==> config.mk <==
export PLATFORM = asap7
export DESIGN_NAME = sram_port_arbiter
export DESIGN_NICKNAME = d
export VERILOG_FILES = /design/src/rtl/sram_arb_pkg.sv /design/src/rtl/arb_burst_timer.sv /design/src/rtl/sram_port_arbiter.sv
export SDC_FILE = /design/constraint.sdc
export NUM_CORES = 1
export LEC_CHECK = 0
export BUFFER_PORTS_ARGS = -buffer_cell BUFx2_ASAP7_75t_R
export CORE_ASPECT_RATIO = 0.75
export CORE_MARGIN = 1.5
export CORE_UTILIZATION = 39
export CORNER = WC
export DETAILED_ROUTE_END_ITERATION = 7
export GPL_TIMING_DRIVEN = 0
export PLACE_DENSITY = 0.81
export SLEW_MARGIN = 25
export SYNTH_ARGS = -nofsm -noshare
export SYNTH_HDL_FRONTEND = slang
export SYNTH_SLANG_ARGS = --single-unit
==> constraint.sdc <==
# times in ps, capacitances in fF
create_clock -name CLK -period 500 [get_ports CLK]
set_input_delay 125 -clock CLK [delete_from_list [all_inputs] [get_ports CLK]]
set_output_delay 125 -clock CLK [all_outputs]
set_load 0.5 [all_outputs]
==> src/rtl/sram_arb_pkg.sv <==
// Shared types and constants for the three-master SRAM port arbiter.
package sram_arb_pkg;

   localparam int unsigned MEMORY_DATA_WIDTH = 8;
   localparam int unsigned MEMORY_ADDR_WIDTH = 9;

   // Master indices; their order is also the fixed priority order (LD > SPI > CPU)
   localparam int unsigned MST_LD  = 0;
   localparam int unsigned MST_SPI = 1;
   localparam int unsigned MST_CPU = 2;
   localparam int unsigned NUM_MST = 3;

   typedef enum logic [1:0] {
      IDLE    = 2'd0,
      OWN_LD  = 2'd1,
      OWN_SPI = 2'd2,
      OWN_CPU = 2'd3
   } arb_state_e;

   // Winner among the candidate requesters; prefer_cpu breaks a SPI/CPU tie
   function automatic arb_state_e arb_pick(input logic [NUM_MST-1:0] cand,
                                           input logic prefer_cpu);
      arb_state_e st;
      st = IDLE;
      if (cand[MST_LD])                         st = OWN_LD;
      else if (cand[MST_SPI] && cand[MST_CPU])  st = prefer_cpu ? OWN_CPU : OWN_SPI;
      else if (cand[MST_SPI])                   st = OWN_SPI;
      else if (cand[MST_CPU])                   st = OWN_CPU;
      return st;
   endfunction

endpackage

==> src/rtl/arb_burst_timer.sv <==
// Burst-length timer: counts owned cycles while another master waits and
// flags when the owner has used up its burst allowance (MAX_BURST = 0: never).
module arb_burst_timer #(
   parameter int unsigned MAX_BURST       = 16,
   parameter int unsigned BURST_CNT_WIDTH = 5
) (
   input  logic clk_i,
   input  logic rst_i,
   input  logic active_i,
   input  logic others_wait_i,
   input  logic owner_change_i,
   output logic expire_c_o
);

   localparam logic                       LIMIT_EN = (MAX_BURST != 0);
   localparam logic [BURST_CNT_WIDTH-1:0] LAST_CNT = BURST_CNT_WIDTH'(MAX_BURST - 1);

   logic [BURST_CNT_WIDTH-1:0] burst_cnt_q;
   logic [BURST_CNT_WIDTH-1:0] burst_cnt_d;

   // Count only while contended and the owner is unchanged; otherwise restart
   always_comb begin
      burst_cnt_d = '0;
      if (active_i && others_wait_i && !owner_change_i) begin
         burst_cnt_d = burst_cnt_q + BURST_CNT_WIDTH'(1);
      end
   end

   // Counter register
   always_ff @(posedge clk_i) begin
      if (rst_i) burst_cnt_q <= '0;
      else       burst_cnt_q <= burst_cnt_d;
   end

   assign expire_c_o = LIMIT_EN && active_i && others_wait_i && (burst_cnt_q == LAST_CNT);

endmodule

==> src/rtl/sram_port_arbiter.sv <==
// Registered request/grant arbiter for the shared single-port SRAM (LD, SPI, CPU).
// Define SRAM_ARB_RR_EN to round-robin SPI/CPU ties; otherwise SPI beats CPU.
module sram_port_arbiter #(
   parameter int unsigned MEMORY_DATA_WIDTH = sram_arb_pkg::MEMORY_DATA_WIDTH,
   parameter int unsigned MEMORY_ADDR_WIDTH = sram_arb_pkg::MEMORY_ADDR_WIDTH,
   parameter int unsigned MAX_BURST         = 16,
   parameter int unsigned BURST_CNT_WIDTH   = 5
) (
   input  logic                         CLK,
   input  logic                         RST,
   input  logic                         ld_req,
   input  logic                         cpu_req,
   input  logic                         spi_req,
   input  logic                         ld_en,
   input  logic                         cpu_en,
   input  logic                         spi_en,
   input  logic                         ld_we,
   input  logic                         cpu_we,
   input  logic                         spi_we,
   input  logic [MEMORY_ADDR_WIDTH-1:0] ld_addr,
   input  logic [MEMORY_ADDR_WIDTH-1:0] cpu_addr,
   input  logic [MEMORY_ADDR_WIDTH-1:0] spi_addr,
   input  logic [MEMORY_DATA_WIDTH-1:0] ld_din,
   input  logic [MEMORY_DATA_WIDTH-1:0] cpu_din,
   input  logic [MEMORY_DATA_WIDTH-1:0] spi_din,
   output logic                         ld_gnt,
   output logic                         cpu_gnt,
   output logic                         spi_gnt,
   output logic                         ld_qvld,
   output logic                         cpu_qvld,
   output logic                         spi_qvld,
   output logic [MEMORY_DATA_WIDTH-1:0] rdata,
   output logic                         CEN_after_mux,
   output logic                         WEN_after_mux,
   output logic [MEMORY_ADDR_WIDTH-1:0] A_after_mux,
   output logic [MEMORY_DATA_WIDTH-1:0] D_after_mux,
   input  logic [MEMORY_DATA_WIDTH-1:0] Q_from_SRAM
);

   import sram_arb_pkg::*;

   arb_state_e         state_q, state_d;
   logic [NUM_MST-1:0] gnt_q, gnt_d;
   logic [NUM_MST-1:0] qvld_q, qvld_d;
   logic [NUM_MST-1:0] req_v;
   logic               prefer_cpu;
   logic               burst_active;
   logic               others_wait;
   logic               owner_change;
   logic               expire;

   // Request vector indexed by master
   always_comb begin
      req_v          = '0;
      req_v[MST_LD]  = ld_req;
      req_v[MST_SPI] = spi_req;
      req_v[MST_CPU] = cpu_req;
   end

   // Contention seen by the current SPI/CPU owner (LD bursts are never limited)
   always_comb begin
      others_wait  = 1'b0;
      burst_active = 1'b0;
      case (state_q)
         OWN_SPI: begin burst_active = 1'b1; others_wait = ld_req | cpu_req; end
         OWN_CPU: begin burst_active = 1'b1; others_wait = ld_req | spi_req; end
         default: ;
      endcase
   end

   // Next owner: release or burst expiry hands over to the best remaining requester
   always_comb begin
      state_d = state_q;
      case (state_q)
         IDLE:    state_d = arb_pick(req_v, prefer_cpu);
         OWN_LD:  if (!ld_req) state_d = arb_pick(req_v & 3'b110, prefer_cpu);
         OWN_SPI: if (!spi_req || expire) state_d = arb_pick(req_v & 3'b101, prefer_cpu);
         OWN_CPU: if (!cpu_req || expire) state_d = arb_pick(req_v & 3'b011, prefer_cpu);
         default: state_d = IDLE;
      endcase
   end

   assign owner_change = (state_d != state_q);

   arb_burst_timer #(
      .MAX_BURST       (MAX_BURST),
      .BURST_CNT_WIDTH (BURST_CNT_WIDTH)
   ) u_burst_timer (
      .clk_i          (CLK),
      .rst_i          (RST),
      .active_i       (burst_active),
      .others_wait_i  (others_wait),
      .owner_change_i (owner_change),
      .expire_c_o     (expire)
   );

`ifdef SRAM_ARB_RR_EN
   logic rr_q, rr_d;

   // Whoever just lost a SPI/CPU handover is preferred on the next tie
   always_comb begin
      rr_d = rr_q;
      if (owner_change) begin
         if (state_d == OWN_SPI && cpu_req)      rr_d = 1'b1;
         else if (state_d == OWN_CPU && spi_req) rr_d = 1'b0;
      end
   end

   // Round-robin pointer register
   always_ff @(posedge CLK) begin
      if (RST) rr_q <= 1'b0;
      else     rr_q <= rr_d;
   end

   assign prefer_cpu = rr_q;
`else
   assign prefer_cpu = 1'b0;
`endif

   // Grant follows the next state; read-valid follows a granted read by one cycle
   always_comb begin
      gnt_d          = '0;
      gnt_d[MST_LD]  = (state_d == OWN_LD);
      gnt_d[MST_SPI] = (state_d == OWN_SPI);
      gnt_d[MST_CPU] = (state_d == OWN_CPU);
      qvld_d          = '0;
      qvld_d[MST_LD]  = gnt_q[MST_LD]  & ld_en  & ~ld_we;
      qvld_d[MST_SPI] = gnt_q[MST_SPI] & spi_en & ~spi_we;
      qvld_d[MST_CPU] = gnt_q[MST_CPU] & cpu_en & ~cpu_we;
   end

   // State, grant and read-valid registers
   always_ff @(posedge CLK) begin
      if (RST) begin
         state_q <= IDLE;
         gnt_q   <= '0;
         qvld_q  <= '0;
      end else begin
         state_q <= state_d;
         gnt_q   <= gnt_d;
         qvld_q  <= qvld_d;
      end
   end

   // SRAM pin mux from the owner only; nothing is issued while in reset
   always_comb begin
      CEN_after_mux = 1'b1;
      WEN_after_mux = 1'b1;
      A_after_mux   = '0;
      D_after_mux   = '0;
      if (!RST) begin
         case (state_q)
            OWN_LD: if (ld_en) begin
               CEN_after_mux = 1'b0; WEN_after_mux = ~ld_we;
               A_after_mux   = ld_addr; D_after_mux = ld_din;
            end
            OWN_SPI: if (spi_en) begin
               CEN_after_mux = 1'b0; WEN_after_mux = ~spi_we;
               A_after_mux   = spi_addr; D_after_mux = spi_din;
            end
            OWN_CPU: if (cpu_en) begin
               CEN_after_mux = 1'b0; WEN_after_mux = ~cpu_we;
               A_after_mux   = cpu_addr; D_after_mux = cpu_din;
            end
            default: ;
         endcase
      end
   end

   assign ld_gnt   = gnt_q[MST_LD];
   assign spi_gnt  = gnt_q[MST_SPI];
   assign cpu_gnt  = gnt_q[MST_CPU];
   assign ld_qvld  = qvld_q[MST_LD];
   assign spi_qvld = qvld_q[MST_SPI];
   assign cpu_qvld = qvld_q[MST_CPU];
   assign rdata    = Q_from_SRAM;

endmodule

==> asap7_excerpts/config.mk <==
# Some lines of asap7/config.mk
# The design's config.mk overrides what is set with ?=.
export DONT_USE_CELLS          = *x1p*_ASAP7* *xp*_ASAP7*
export DONT_USE_CELLS          += SDF* ICG*
export IO_PLACER_H             ?= M4
export IO_PLACER_V             ?= M5
export PLACE_DENSITY ?= 0.60
export MIN_ROUTING_LAYER       ?= M2
export MIN_CLK_ROUTING_LAYER   ?= M4
export MAX_ROUTING_LAYER       ?= M7
==> asap7_excerpts/tech.lef <==
# Some lines of asap7/lef/asap7_tech_1x_201209.lef
LAYER M2
  TYPE ROUTING ;
  DIRECTION HORIZONTAL ;
  WIDTH 0.018 ;
  PITCH 0.045 0.036 ;
END M2
LAYER M3
  TYPE ROUTING ;
  DIRECTION VERTICAL ;
  PITCH 0.036 ;
  WIDTH 0.018 ;
END M3
LAYER M4
  TYPE ROUTING ;
  DIRECTION HORIZONTAL ;
  PITCH 0.048 ;
  WIDTH 0.024 ;
END M4
LAYER M5
  TYPE ROUTING ;
  DIRECTION VERTICAL ;
  PITCH 0.048 ;
  WIDTH 0.024 ;
END M5
LAYER M6
  TYPE ROUTING ;
  DIRECTION HORIZONTAL ;
  PITCH 0.064 ;
  WIDTH 0.032 ;
END M6
LAYER M7
  TYPE ROUTING ;
  DIRECTION VERTICAL ;
  PITCH 0.064 ;
  WIDTH 0.032 ;
  TYPE ROUTING ;
  DIRECTION VERTICAL ;
END M7
# Some lines of asap7/lef/asap7sc7p5t_28_R_1x_220121a.lef
SITE asap7sc7p5t
  CLASS CORE ;
  SIZE 0.054 BY 0.270 ;
END asap7sc7p5t
==> asap7_excerpts/setRC.tcl <==
# Some lines of asap7/setRC.tcl
# kohm/um and fF/um, for estimates until the routed wires are extracted.
set_layer_rc -layer M2 -resistance 4.62311E-02 -capacitance 1.84542E-01
set_layer_rc -layer M3 -resistance 3.63251E-02 -capacitance 1.53955E-01
set_layer_rc -layer M4 -resistance 2.03083E-02 -capacitance 1.89434E-01
set_layer_rc -layer M5 -resistance 1.93005E-02 -capacitance 1.71593E-01
set_layer_rc -layer M6 -resistance 1.18619E-02 -capacitance 1.76146E-01
set_layer_rc -layer M7 -resistance 1.25311E-02 -capacitance 1.47030E-01
set_wire_rc -signal -resistance 3.23151E-02 -capacitance 1.73323E-01
set_wire_rc -clock -resistance 5.13971E-02 -capacitance 1.44549E-01
==> asap7_excerpts/cells.lib <==
/* An excerpt, not the whole library; the values are those that the flow read. Cells: for some kinds
   of gate, the type with the most instances after synthesis (run 1). Some cells of the worst setup
   path after layout (run 1) are included. Some of that path's arcs have their delay table, with
   only the index points near the path's slews and loads. Of an arc's conditions, only those that
   set its delay on the path are kept. The other tables are samples, cut to their first index
   points. All files have the units and conditions of the first. Everything else is left out. */
/* asap7/lib/NLDM/asap7sc7p5t_AO_RVT_SS_nldm_211120.lib.gz */
library (asap7sc7p5t_AO_RVT_SS_nldm_211120) {
  delay_model : table_lookup;
  capacitive_load_unit (1,ff);
  leakage_power_unit : "1pW";
  time_unit : "1ps";
  voltage_unit : "1V";
  nom_temperature : 100;
  nom_voltage : 0.63;
  operating_conditions (PVT_0P63V_100C) {
    process : 1;
    temperature : 100;
    voltage : 0.63;
  }
  lu_table_template (delay_template_7x7_x1) {
    variable_1 : input_net_transition;
    variable_2 : total_output_net_capacitance;
  }
  power_lut_template (power_template_7x7_x1) {
    variable_1 : input_transition_time;
    variable_2 : total_output_net_capacitance;
  }
  cell (AO222x2_ASAP7_75t_R) {
    area : 0.17496;
    leakage_power () {
      value : 2685.17;
    }
    pin (Y) {
      direction : output;
      function : "(A1 * A2) + (B1 * B2) + (C1 * C2)";
      timing () {
        related_pin : "B1";
        timing_sense : positive_unate;
        timing_type : combinational;
        when : "(A1 * !A2 * B2 * C1 * !C2)";
        cell_fall (delay_template_7x7_x1) {
          index_1 ("10, 20");
          index_2 ("1.44, 2.88");
          values ( \
            "64.39, 71.258", \
            "66.5116, 73.3676" \
          );
        }
      }
      internal_power () {
        related_pin : "C2";
        when : "(!A1 * !A2 * !B1 * !B2 * C1)";
        rise_power (power_template_7x7_x1) {
          index_1 ("5, 10, 20");
          index_2 ("1.44, 2.88");
          values ( \
            "0.136558, 0.141314", \
            "0.135495, 0.140337", \
            "0.133027, 0.137702" \
          );
        }
      }
    }
    pin (A1) {
      direction : input;
      capacitance : 0.505873;
      rise_capacitance : 0.501948;
      fall_capacitance : 0.505873;
    }
    pin (A2) {
      direction : input;
      capacitance : 0.476042;
      rise_capacitance : 0.476042;
      fall_capacitance : 0.475;
    }
    pin (B1) {
      direction : input;
      capacitance : 0.502801;
      rise_capacitance : 0.49837;
      fall_capacitance : 0.502801;
    }
    pin (B2) {
      direction : input;
      capacitance : 0.460242;
      rise_capacitance : 0.460242;
      fall_capacitance : 0.458465;
    }
    pin (C1) {
      direction : input;
      capacitance : 0.547447;
      rise_capacitance : 0.547447;
      fall_capacitance : 0.546457;
    }
    pin (C2) {
      direction : input;
      capacitance : 0.504078;
      rise_capacitance : 0.504078;
      fall_capacitance : 0.498613;
    }
  }
}
/* asap7/lib/NLDM/asap7sc7p5t_INVBUF_RVT_SS_nldm_220122.lib.gz */
library (asap7sc7p5t_INVBUF_RVT_SS_nldm_211120) {
  lu_table_template (delay_template_7x7_x1) {
    variable_1 : input_net_transition;
    variable_2 : total_output_net_capacitance;
  }
  cell (BUFx3_ASAP7_75t_R) {
    area : 0.08748;
    pin (Y) {
      direction : output;
      function : "A";
      timing () {
        related_pin : "A";
        timing_sense : positive_unate;
        timing_type : combinational;
        cell_fall (delay_template_7x7_x1) {
          index_1 ("5, 10, 20, 40, 80, 160");
          index_2 ("1.44, 2.88");
          values ( \
            "24.8193, 28.1881", \
            "26.432, 29.8185", \
            "30.0864, 33.4763", \
            "37.0392, 40.4033", \
            "47.6339, 51.3206", \
            "61.529, 65.5229" \
          );
        }
      }
    }
    pin (A) {
      direction : input;
      capacitance : 0.587707;
      rise_capacitance : 0.587656;
      fall_capacitance : 0.587707;
    }
  }
  cell (INVx1_ASAP7_75t_R) {
    area : 0.04374;
    leakage_power () {
      value : 707.158;
    }
    pin (Y) {
      direction : output;
      function : "!A";
    }
    pin (A) {
      direction : input;
      capacitance : 0.578766;
      rise_capacitance : 0.578766;
      fall_capacitance : 0.578112;
    }
  }
}
/* asap7/lib/NLDM/asap7sc7p5t_SEQ_RVT_SS_nldm_220123.lib */
library (asap7sc7p5t_SEQ_RVT_SS_nldm_220123) {
  lu_table_template (delay_template_7x7) {
    variable_1 : input_net_transition;
    variable_2 : total_output_net_capacitance;
  }
  power_lut_template (passive_power_template_7x1) {
    variable_1 : input_transition_time;
  }
  cell (DFFHQNx1_ASAP7_75t_R) {
    area : 0.2916;
    leakage_power () {
      value : 3148.24;
    }
    pin (QN) {
      direction : output;
      function : "IQN";
      timing () {
        related_pin : "CLK";
        timing_sense : non_unate;
        timing_type : rising_edge;
        cell_fall (delay_template_7x7) {
          index_1 ("10, 20, 40, 80");
          index_2 ("1.44, 2.88");
          values ( \
            "79.0601, 92.1511", \
            "82.6789, 95.7604", \
            "89.5065, 102.591", \
            "100.137, 113.216" \
          );
        }
      }
    }
    pin (CLK) {
      direction : input;
      capacitance : 0.446638;
      rise_capacitance : 0.446567;
      fall_capacitance : 0.446638;
      internal_power () {
        when : "(!D * !QN)";
        fall_power (passive_power_template_7x1) {
          index_1 ("5, 10");
          values ( \
            "0.451302, 0.449199" \
          );
        }
      }
    }
    pin (D) {
      direction : input;
      capacitance : 0.524726;
      rise_capacitance : 0.524726;
      fall_capacitance : 0.518657;
    }
    ff (IQN,IQNN) {
      clocked_on : "CLK";
      next_state : "!D";
    }
  }
}
/* asap7/lib/NLDM/asap7sc7p5t_SIMPLE_RVT_SS_nldm_211120.lib.gz */
library (asap7sc7p5t_SIMPLE_RVT_SS_nldm_211120) {
  lu_table_template (delay_template_7x7_x1) {
    variable_1 : input_net_transition;
    variable_2 : total_output_net_capacitance;
  }
  cell (AND2x2_ASAP7_75t_R) {
    area : 0.08748;
    leakage_power () {
      value : 2258.46;
    }
    pin (Y) {
      direction : output;
      function : "(A * B)";
      timing () {
        related_pin : "B";
        timing_sense : positive_unate;
        timing_type : combinational;
        cell_fall (delay_template_7x7_x1) {
          index_1 ("10, 20, 40");
          index_2 ("1.44, 2.88");
          values ( \
            "30.1334, 34.8366", \
            "33.7086, 38.4094", \
            "40.9098, 45.5245" \
          );
        }
      }
    }
    pin (A) {
      direction : input;
      capacitance : 0.447496;
      rise_capacitance : 0.447496;
      fall_capacitance : 0.437154;
    }
    pin (B) {
      direction : input;
      capacitance : 0.490388;
      rise_capacitance : 0.489888;
      fall_capacitance : 0.490388;
    }
  }
}
# Use of the excerpt's cells after synthesis (run 1)
# synth_cells_by_type
cell,count,area_um2
AND2x2,21,1.837
AO222x2,17,2.974
INVx1,17,0.744
DFFHQNx1,13,3.791
types not in the excerpt (22),51,5.263
total,119,14.609

# Worst setup path after layout (run 1), arc by arc
# Extracted parasitics: loads include the wires, and delays are computed at the effective capacitance, not at the whole load.
# layout_path_start
path_kind,register to output
launch_clk_at_ps,60.2
# layout_path_arcs
cell,arc,edge_in_out,wire_delay_in_ps,in_slew_ps,fanout,output_load_fF,cell_delay_ps,t_out_ps
DFFHQNx1,CLK -> QN,rise -> fall,0.0,34.9,2,2.10,93.7,153.9
BUFx3,A -> Y,fall -> fall,0.1,47.9,2,1.82,40.0,194.0
AND3x4,A -> Y,fall -> fall,0.2,14.8,4,5.23,42.5,236.7
BUFx6f,A -> Y,fall -> fall,0.7,25.4,5,3.76,31.5,268.9
AO222x2,B1 -> Y,fall -> fall,0.7,14.5,1,0.72,61.9,331.5
AND2x2,B -> Y,fall -> fall,0.1,21.1,1,1.02,32.7,364.4
BUFx3,A -> Y,fall -> fall,0.2,13.8,1,0.83,26.4,390.9
# layout_capture
t_arrival_ps,391.0
required_ps,375.0
slack_ps,-16.0

==> qor.yml, run 1 <==
synth_top_area_cell: "DFFHQNx1"
clock_skew_ps: 4.10
grt_pass1_vias: 1780
p_per_area_nw_per_um2: 2600
final-seq-area_um2: 3.79
busiest_layer: "M2"
viasPerCell: 6.67
synth-seq-cells: 13
grt_pass1_wl_um: 879
p_leak_nw: 402
setup_ws_ps: -16.0
worstPathArrival_ps: 391
synth.top_cell.area_share_pct: 25.9
use_m2_pct: 15.9
yosysMostFrequentCell: "AND2x2"
die_area_um2: 83.6
grt_overflow: 0
chipWidth_um: 10.1
drt_iter0_drc: 44
start_kind: "flop"
track_usage_pct: 8.38
synth_area_leaders: "DFFHQNx1 (26%), AO222x2 (20%), AND2x2 (13%), BUFx2 (6.5%), INVx1 (5.1%)"
clockBufferDepth: 2
grt_max_degree: 11
post-dp-hpwl_um: 455
ant_nets: 0
async_reset_ff_share_pct: 0
critPathCaptureType: "output port"
multi_input_area_um2: 9.36
cts-root-buf: "BUFx2"
cts_tree: "done"
nNetsFinal: 306
fillerInstances: 207
clk_pin_slew_ps: 35
gp_congestion: 0.535
drive_gt1_share_pct: 77.0
worstPathRequired_ps: 375
avgSynthCellArea_um2: 0.123
cts.sinks: 13
ctsHtreeMaxLevel: 1
synthesis.nets: 189
rsz0062_at_grt: "yes"
fin_crit_sh_pct: 103
netlist_instances: 119
grt_util_m4_pct: 3.97
clock_latency_ps: 60
drc: 0
ys_top_cells_by_count: "AND2x2 (21), AO222x2 (17), INVx1 (17)"
violations: "negative setup slack"
numPortBuffers: 94
initial_utilization_pct: 40.6
tightest_slew_ps: 72.3
routedWlPerCell_um: 2.16
synth-seq-area-share_pct: 25.9
maxCapViolCount: 0
num_antenna_cells: 0
top_level_ports: 103
areaGrowthSynthToFinish_pct: 75.1
synth_cell_types: 26
drt-total-wl_um: 591
holdWs_ps: 89.6
fin_setup_tns_ps: -223
min_period_ps: 516
status: "finished, violations left"
ir_drop_uv: 726
num_rows: 19
cts_made_buffers: 3
netlist_area_um2: 14.6
yosysWarnings: 1
drv_slew: 0
die_h_um: 8.30
hold_class: "primary input to flop"
num_vias: 1822
firstDrtPassIters: 4
hold_violations: 0
coreArea_um2: 36.0
grtUsagem3_pct: 15.4
max_freq_mhz: 1940
setup_viol: 18
worst-setup-path-type: "flop to output port"
path_max_fanout: 5
slew_headroom_pct: 77.4
synthFlopType: "DFFHQNx1"
-- logic make-up after synthesis --
logic type / after synthesis / synth area share (%)
simple gates: 43 / 28.0
buf+inv: 31 / 12.0
compound gates: 30 / 31.8
flops: 13 / 25.9
xor+xnor: 2 / 2.20
-- sequential cells by signal, summed over array words and instances, names as in the netlist --
signal,cells
gnt_q,3
state_q,2
qvld_q,3
u_burst_timer.burst_cnt_q,5
-- worst max-delay path, cell delays in order (launching register included) --
cell      delay (ps)
DFFHQNx1          94
BUFx3             40
AND3x4            43
BUFx6f            31
AO222x2           62
AND2x2            33
BUFx3             26
-- path summary, 6_finish.rpt --
kind | startpoint | endpoint | slack [ps] | cells past startpoint
max reg2reg | state_q[0]$_SDFF_PP0_ | u_burst_timer.burst_cnt_q[2]$_SDFF_PP0_ | 112 | 7
min | RST | gnt_q[1]$_SDFF_PP0_ | 90 | 2
max | state_q[1]$_SDFF_PP0_ | A_after_mux[2] | -16 | 6
min reg2reg | gnt_q[1]$_SDFF_PP0_ | qvld_q[1]$_SDFF_PP0_ | 93 | 2
-- per-layer routing --
metal / wire, um / vias to the layer above
M6: 0 / 0
M7: 0 / -
M3: 242 / 188
M2: 183 / 880
M1: - / 678
M4: 69 / 76
M5: 96 / 0
-- area by class of cell --
| type | instances | area share [%] |
|---|---|---|
| plain buffers | 13 | 4.56 |
| clock buffers | 4 | 1.14 |
| inverters | 18 | 3.19 |
| multi-input cells | 75 | 36.6 |
| flip-flops and latches | 13 | 14.8 |
| well taps | 38 | 4.33 |
| repair buffers | 112 | 35.3 |
-- placed cells by master, fill, tap and decap left out, types with 4 or more instances in the layout --
master,instances
AND2x2,20
AO21x1,4
AO222x2,17
BUFx2,94
BUFx3,25
BUFx6f,10
DFFHQNx1,13
INVx1,16
NAND2x1,4
-- metrics by stage --
step,utilization (%),std cells,area (um^2),power [mW],worst slack [ps]
after floorplan,-,119,14.6,0.0376,33.2
after global placement,62.7,251,22.6,0.0486,-36.5
after detailed placement,62.7,251,22.6,0.0487,-36.4
after CTS,70.4,273,25.4,0.0657,-13.2
after global routing,71.0,273,25.6,0.0692,-31.8
final,71.0,273,25.6,0.0666,-16.0
-- power breakdown --
| part | switching, mW | internal (mW) |
|---|---|---|
| registers | 0.000505 | 0.0250 |
| clock network | 0.00732 | 0.00630 |
| logic | 0.00991 | 0.0171 |
| total | 0.0177 | 0.0484 |
-- what timing repair did --
| action | CTS | global route |
|---|---|---|
| pin swaps | 8 | 12 |
| hold buffers | 0 | 0 |
| setup buffers | 16 | 2 |
| setup endpoints to repair | 18 | 19 |
| gates resized for setup | 40 | 6 |
| cloned | 2 | 0 |
Power figures use the tool's default switching activity.
==> run 2, diff against run 1 <==
BUFFER_PORTS_ARGS = not set   (was -buffer_cell BUFx2_ASAP7_75t_R)
CORE_UTILIZATION = 60   (was 39)
CTS_BUF_LIST = BUFx4_ASAP7_75t_R BUFx8_ASAP7_75t_R BUFx16f_ASAP7_75t_R   (was not set)
DONT_BUFFER_PORTS = 1   (was not set)
PLACE_DENSITY = 0.78   (was 0.81)
==> run 2 against run 1 <==
Against the previous run: the run still ends with negative setup slack unresolved; largest cell class is now multi-input combinational cells; clock skew down 1.1 ps; critical path type unchanged; combinational power down 42%; via count down 25%; critical endpoint is now D_after_mux[6]; register-to-register slack better by 6 ps.
==> qor.yml, run 2 (synthesis results as in run 1) <==
fin_crit_sh_pct: 100  # was 103%
num_antenna_cells: 0  # unchanged
drive_gt1_share_pct: 61.4  # was 77.0%
r2r_start: "u_burst_timer.burst_cnt_q[0]$_SDFF_PP0_"  # was state_q[0]$_SDFF_PP0_
top_register: "u_burst_timer.burst_cnt_q"  # unchanged
cts.sinks: 13  # unchanged
ctsHoldBuffers: 0  # unchanged
clk_pin_slew_ps: 26  # was 35 ps
max_freq_mhz: 1990  # was 1940 MHz
gp_congestion: 0.514  # was 0.535
status: "finished, violations left"  # unchanged
cts_made_buffers: 3  # unchanged
top_level_ports: 103  # unchanged
grt_max_degree: 11  # unchanged
tightest_slew_ps: 71.2  # was 72.3 ps
min_period_ps: 502  # was 516 ps
total_power_mw: 0.0607  # was 0.0666 mW
ctsHtreeMaxLevel: 1  # unchanged
drc: 0  # unchanged
min_to: "gnt_q[1]$_SDFF_PP0_"  # unchanged
setup_ws_ps: -2.41  # was -16.0 ps
num_vias: 1361  # was 1822
hp-start: "RST"  # unchanged
grt_pass1_wl_um: 637  # was 879 um
die_area_um2: 63.3  # was 83.6 um^2
firstDrtPassIters: 3  # was 4
fin_cells: 170  # was 273
pwr-share-comb_pct: 26.3  # was 41.2%
num_rows: 15  # was 19
busiest_layer: "M2"  # unchanged
worst-setup-path-type: "flop to output port"  # unchanged
power_frac_clock_pct: 31.5  # was 20.5%
areaGrowthSynthToFinish_pct: 23.0  # was 75.1%
path_max_fanout: 6  # was 5
use_m2_pct: 15.7  # was 15.9%
routedWlPerCell_um: 2.81  # was 2.16 um
rsz0062_at_grt: "yes"  # unchanged
critPathCaptureType: "output port"  # unchanged
dp_slack_ps: -6.12  # was -36.4 ps
final_util_pct: 78.2  # was 71.0%
worstPathRequired_ps: 375  # about the same
numPortBuffers: 0  # was 94
p_leak_nw: 258  # was 402 nW
clock_skew_ps: 2.95  # was 4.10 ps
swShare_pct: 24.8  # was 26.6%
slew_headroom_pct: 77.7  # was 77.4%
viasPerCell: 8.01  # was 6.67
largest_reg_flops: 5  # unchanged
violations: "negative setup slack"  # unchanged
grt_util_m4_pct: 7.51  # was 3.97%
rr_endpoint: "gnt_q[1]$_SDFF_PP0_"  # was u_burst_timer.burst_cnt_q[2]$_SDFF_PP0_
placed_area_um2: 15.5  # was 22.6 um^2
setup_viol: 1  # was 18
ir_drop_uv: 2160  # was 726 uV
most-common-layout-cells: "AND2x2 (20), BUFx2 (19), AO222x2 (17)"  # was BUFx2 (94), BUFx3 (25), AND2x2 (20)
hold_violations: 0  # unchanged
clockBufferDepth: 2  # unchanged
hold_class: "primary input to flop"  # unchanged
initial_utilization_pct: 63.6  # was 40.6%
clock_latency_ps: 70  # was 60 ps
whs_path_depth: 1  # was 2
drt_iter0_drc: 31  # was 44
p_per_area_nw_per_um2: 3380  # was 2600 nW/um^2
holdWs_ps: 43.5  # was 89.6 ps
layout_commonest_cell: "AND2x2"  # was BUFx2
grt_overflow: 0  # unchanged
drv_slew: 0  # unchanged
rr_worst_depth: 4  # was 7
grt_pass1_vias: 1291  # was 1780
cp-startpoint: "state_q[0]$_SDFF_PP0_"  # was state_q[1]$_SDFF_PP0_
final_area_um2: 18.0  # was 25.6 um^2
die_h_um: 7.27  # was 8.30 um
start_kind: "flop"  # unchanged
post-dp-hpwl_um: 369  # was 455 um
drt-total-wl_um: 477  # was 591 um
regToRegSetupSlack_ps: 118  # was 112 ps
grtUsagem3_pct: 12.0  # was 15.4%
cts_tree: "done"  # unchanged
p_switching_mw: 0.0151  # was 0.0177 mW
nNetsFinal: 211  # was 306
chipWidth_um: 8.70  # was 10.1 um
intPower_mw: 0.0454  # was 0.0484 mW
place_inst: 149  # was 251
worstPathArrival_ps: 377  # was 391 ps
track_usage_pct: 8.07  # was 8.38%
p_seq_share_pct: 42.2  # was 38.4%
cts-root-buf: "BUFx4"  # was BUFx2
ant_nets: 0  # unchanged
maxCapViolCount: 0  # unchanged
fin_setup_tns_ps: -2.41  # was -223 ps
top_regs: "u_burst_timer.burst_cnt_q (5), gnt_q (3), qvld_q (3)"  # unchanged
coreArea_um2: 23.0  # was 36.0 um^2
==> run 2: cell types whose count changed in the layout (fill, tap and decap cells not counted) <==
cell	previous run	this run
BUFx4	0	4
AND3x2	0	1
BUFx6f	10	6
BUFx2	94	19
BUFx3	25	4
==> run 2: layer usage <==
layer	routed length [um]	part of all wire, %
M2	159	33
M6	0	0
M5	67	14
M7	0	0
M3	156	33
M4	93	19
==> run 2: how the worst max path moves through the flow <==
| stage | to | slack, ps | cells past startpoint |
|---|---|---|---|
| finish | D_after_mux[6] | -2 | 5 |
| global route | D_after_mux[6] | -10 | 5 |
| CTS | A_after_mux[3] | -0.8 | 5 |
| floorplan | A_after_mux[2] | 33 | 5 |
| detailed placement | A_after_mux[3] | -6 | 5 |
| global placement | A_after_mux[3] | -1 | 5 |
==> run 2: timing repair <==
| item | in CTS | in global routing |
|---|---|---|
| setup endpoints to repair | 18 | 17 |
| gates cloned | 1 | 2 |
| pin swaps | 2 | 10 |
| setup buffers | 10 | 4 |
| resized for setup | 16 | 5 |
==> run 2: critical path: stages, from the launching register on <==
cell and delay, ps:
DFFHQNx1 94, AND2x2 46, AND2x4 36, BUFx3 31, AO222x2 65, AND2x2 34
==> run 2: power by group through the flow <==
| stage | Clock, mW | Sequential, mW | Combinational, mW |
|---|---|---|---|
| floorplan | 0 | 0.0265 | 0.0111 |
| global placement | 0 | 0.0266 | 0.0120 |
| detailed placement | 0 | 0.0266 | 0.0122 |
| CTS | 0.0192 | 0.0256 | 0.0147 |
| global route | 0.0201 | 0.0256 | 0.0166 |
| finish | 0.0191 | 0.0256 | 0.0160 |
==> run 2: layout make-up <==
type / count / area (um^2)
Sequential cell: 13 / 3.79
Clock buffer: 4 / 0.408
Inverter: 18 / 0.816
Fill cell: 116 / 5.00
Multi-Input combinational cell: 76 / 9.46
Tap cell: 30 / 0.875
Timing Repair Buffer: 16 / 1.44
Buffer: 13 / 1.17
==> run 3, diff against run 2 <==
CTS_BUF_LIST = not set   (was BUFx4_ASAP7_75t_R BUFx8_ASAP7_75t_R BUFx16f_ASAP7_75t_R)
==> run 3 against run 2 <==
Against the previous run: the flow now finishes without violations; die area is the same; cell count grew 0.59%; via count fell by 2.7%; clock power is 26% lower; register-to-register slack got worse by 4 ps; global-route usage fell by 0.16 points; sequential cell count is the same; sequential power about the same; clock skew grew 2.3 ps; maximum frequency increased by 0.71%.
==> qor.yml, run 3 (synthesis results as in run 1) <==
largest_reg_flops: 5  # unchanged
p_leak_nw: 264  # was 258 nW
most-common-layout-cells: "BUFx2 (22), AND2x2 (20), AO222x2 (17)"  # was AND2x2 (20), BUFx2 (19), AO222x2 (17)
routedWlPerCell_um: 2.78  # was 2.81 um
cts_tree: "done"  # unchanged
grt_pass1_wl_um: 627  # was 637 um
wl_m2_um: 150  # was 159 um
clock_latency_ps: 63  # was 70 ps
drc: 0  # unchanged
num_vias: 1324  # was 1361
firstDrtPassIters: 2  # was 3
pwr-share-comb_pct: 28.7  # was 26.3%
post-dp-hpwl_um: 369  # unchanged
clk_pin_slew_ps: 38  # was 26 ps
power_frac_clock_pct: 25.5  # was 31.5%
p_per_area_nw_per_um2: 3090  # was 3380 nW/um^2
top_register: "u_burst_timer.burst_cnt_q"  # unchanged
top_level_ports: 103  # unchanged
start_kind: "flop"  # unchanged
setup_viol: 0  # was 1
hold_class: "primary input to flop"  # unchanged
ir_drop_uv: 1950  # was 2160 uV
layout_commonest_cell: "BUFx2"  # was AND2x2
die_h_um: 7.27  # unchanged
final_area_um2: 18.0  # about the same
num_antenna_cells: 0  # unchanged
areaGrowthSynthToFinish_pct: 23.2  # was 23.0%
fin_crit_sh_pct: 99.8  # was 100%
worstPathArrival_ps: 374  # was 377 ps
clockBufferDepth: 2  # unchanged
numPortBuffers: 0  # unchanged
drt-total-wl_um: 475  # was 477 um
rsz0062_at_grt: "yes"  # unchanged
ctsHtreeMaxLevel: 1  # unchanged
ctsHoldBuffers: 0  # unchanged
cts-root-buf: "BUFx2"  # was BUFx4
maxCapViolCount: 0  # unchanged
worstPathRequired_ps: 375  # about the same
fillerInstances: 119  # was 116
track_usage_pct: 7.91  # was 8.07%
initial_utilization_pct: 63.6  # unchanged
p_switching_mw: 0.0150  # was 0.0151 mW
gp_congestion: 0.514  # unchanged
grt_pass1_vias: 1307  # was 1291
routed-wl-m3_um: 170  # was 156 um
p_seq_share_pct: 45.8  # was 42.2%
top_regs: "u_burst_timer.burst_cnt_q (5), gnt_q (3), qvld_q (3)"  # unchanged
drv_slew: 0  # unchanged
worst-setup-path-type: "flop to output port"  # unchanged
drive_gt1_share_pct: 61.7  # was 61.4%
chipWidth_um: 8.70  # unchanged
total_power_mw: 0.0556  # was 0.0607 mW
ant_nets: 0  # unchanged
hold_violations: 0  # unchanged
path_max_fanout: 7  # was 6
coreArea_um2: 23.0  # unchanged
drt_iter0_drc: 27  # was 31
cts_made_buffers: 3  # unchanged
nNetsFinal: 212  # was 211
critPathCaptureType: "output port"  # unchanged
grt_max_degree: 11  # unchanged
swShare_pct: 26.9  # was 24.8%
num_rows: 15  # unchanged
placed_area_um2: 15.5  # unchanged
viasPerCell: 7.74  # was 8.01
max_freq_mhz: 2000  # was 1990 MHz
die_area_um2: 63.3  # unchanged
status: "completed"  # was finished, violations left
final_util_pct: 78.3  # was 78.2%
intPower_mw: 0.0404  # was 0.0454 mW
multi_input_area_um2: 9.36  # was 9.46 um^2
cts.sinks: 13  # unchanged
grt_overflow: 0  # unchanged
min_period_ps: 499  # was 502 ps
clock_skew_ps: 5.22  # was 2.95 ps
wl_m4_um: 91  # was 93 um
final-seq-area_um2: 3.79  # unchanged
slew_headroom_pct: 78.2  # was 77.7%
holdWs_ps: 48.9  # was 43.5 ps
tightest_slew_ps: 69.9  # was 71.2 ps
## run 3: metal layers
layer / track usage (%) / vias up / share of wire (%)
M4: 7.57 / 55 / 19
M6: 0 / 0 / 0
M7: 0 / - / 0
M5: 5.30 / 2 / 13
M2: 14.6 / 612 / 32
M1: - / 490 / -
M3: 12.3 / 165 / 36
## run 3: worst paths after layout
check	cells after the start	endpoint	slack, ps	startpoint
setup / recovery	5	A_after_mux[1]	1	state_q[0]$_SDFF_PP0_
hold / removal	1	gnt_q[1]$_SDFF_PP0_	49	RST
setup reg to reg	4	gnt_q[1]$_SDFF_PP0_	114	u_burst_timer.burst_cnt_q[0]$_SDFF_PP0_
hold reg to reg	2	qvld_q[1]$_SDFF_PP0_	90	gnt_q[1]$_SDFF_PP0_
## run 3: worst max-delay path, cell delays in order (launching register included)
cell and delay [ps]:
DFFHQNx1 97, INVx2 29, AND3x4 57, BUFx6f 31, AO222x2 62, AND2x2 34
## run 3: cell type report
| cell class | instances | share of cell area, % |
|---|---|---|
| Sequential cell | 13 | 21.1 |
| Timing Repair Buffer | 18 | 9.40 |
| Buffer | 13 | 6.48 |
| Inverter | 18 | 4.54 |
| Clock buffer | 4 | 1.62 |
| Tap cell | 30 | 4.86 |
| Multi-Input combinational cell | 75 | 52.0 |
## run 3: metrics by stage
stage               setup slack [ps]  cells  setup TNS [ps]
floorplan                       33.2    119               0
global placement               -1.35    149           -5.19
detailed placement             -6.12    149           -43.7
CTS                             2.06    160               0
global route                   -8.65    171            -120
finish                          1.12    171               0
## run 3: what timing repair did
item                       in CTS  in global routing
pin swaps                       1                  6
hold endpoints to repair        0                  0
setup buffers                   7                  8
setup endpoints to repair      18                 17
cloned                          0                  3
gates resized for setup        13                 18
## run 3: power groups by stage
stage,clock [mW],combinational (mW),sequential (mW)
after global placement,0,0.0120,0.0266
after detailed placement,0,0.0122,0.0266
final,0.0142,0.0160,0.0255
after floorplan,0,0.0111,0.0265
after CTS,0.0143,0.0141,0.0255
after global routing,0.0152,0.0166,0.0255
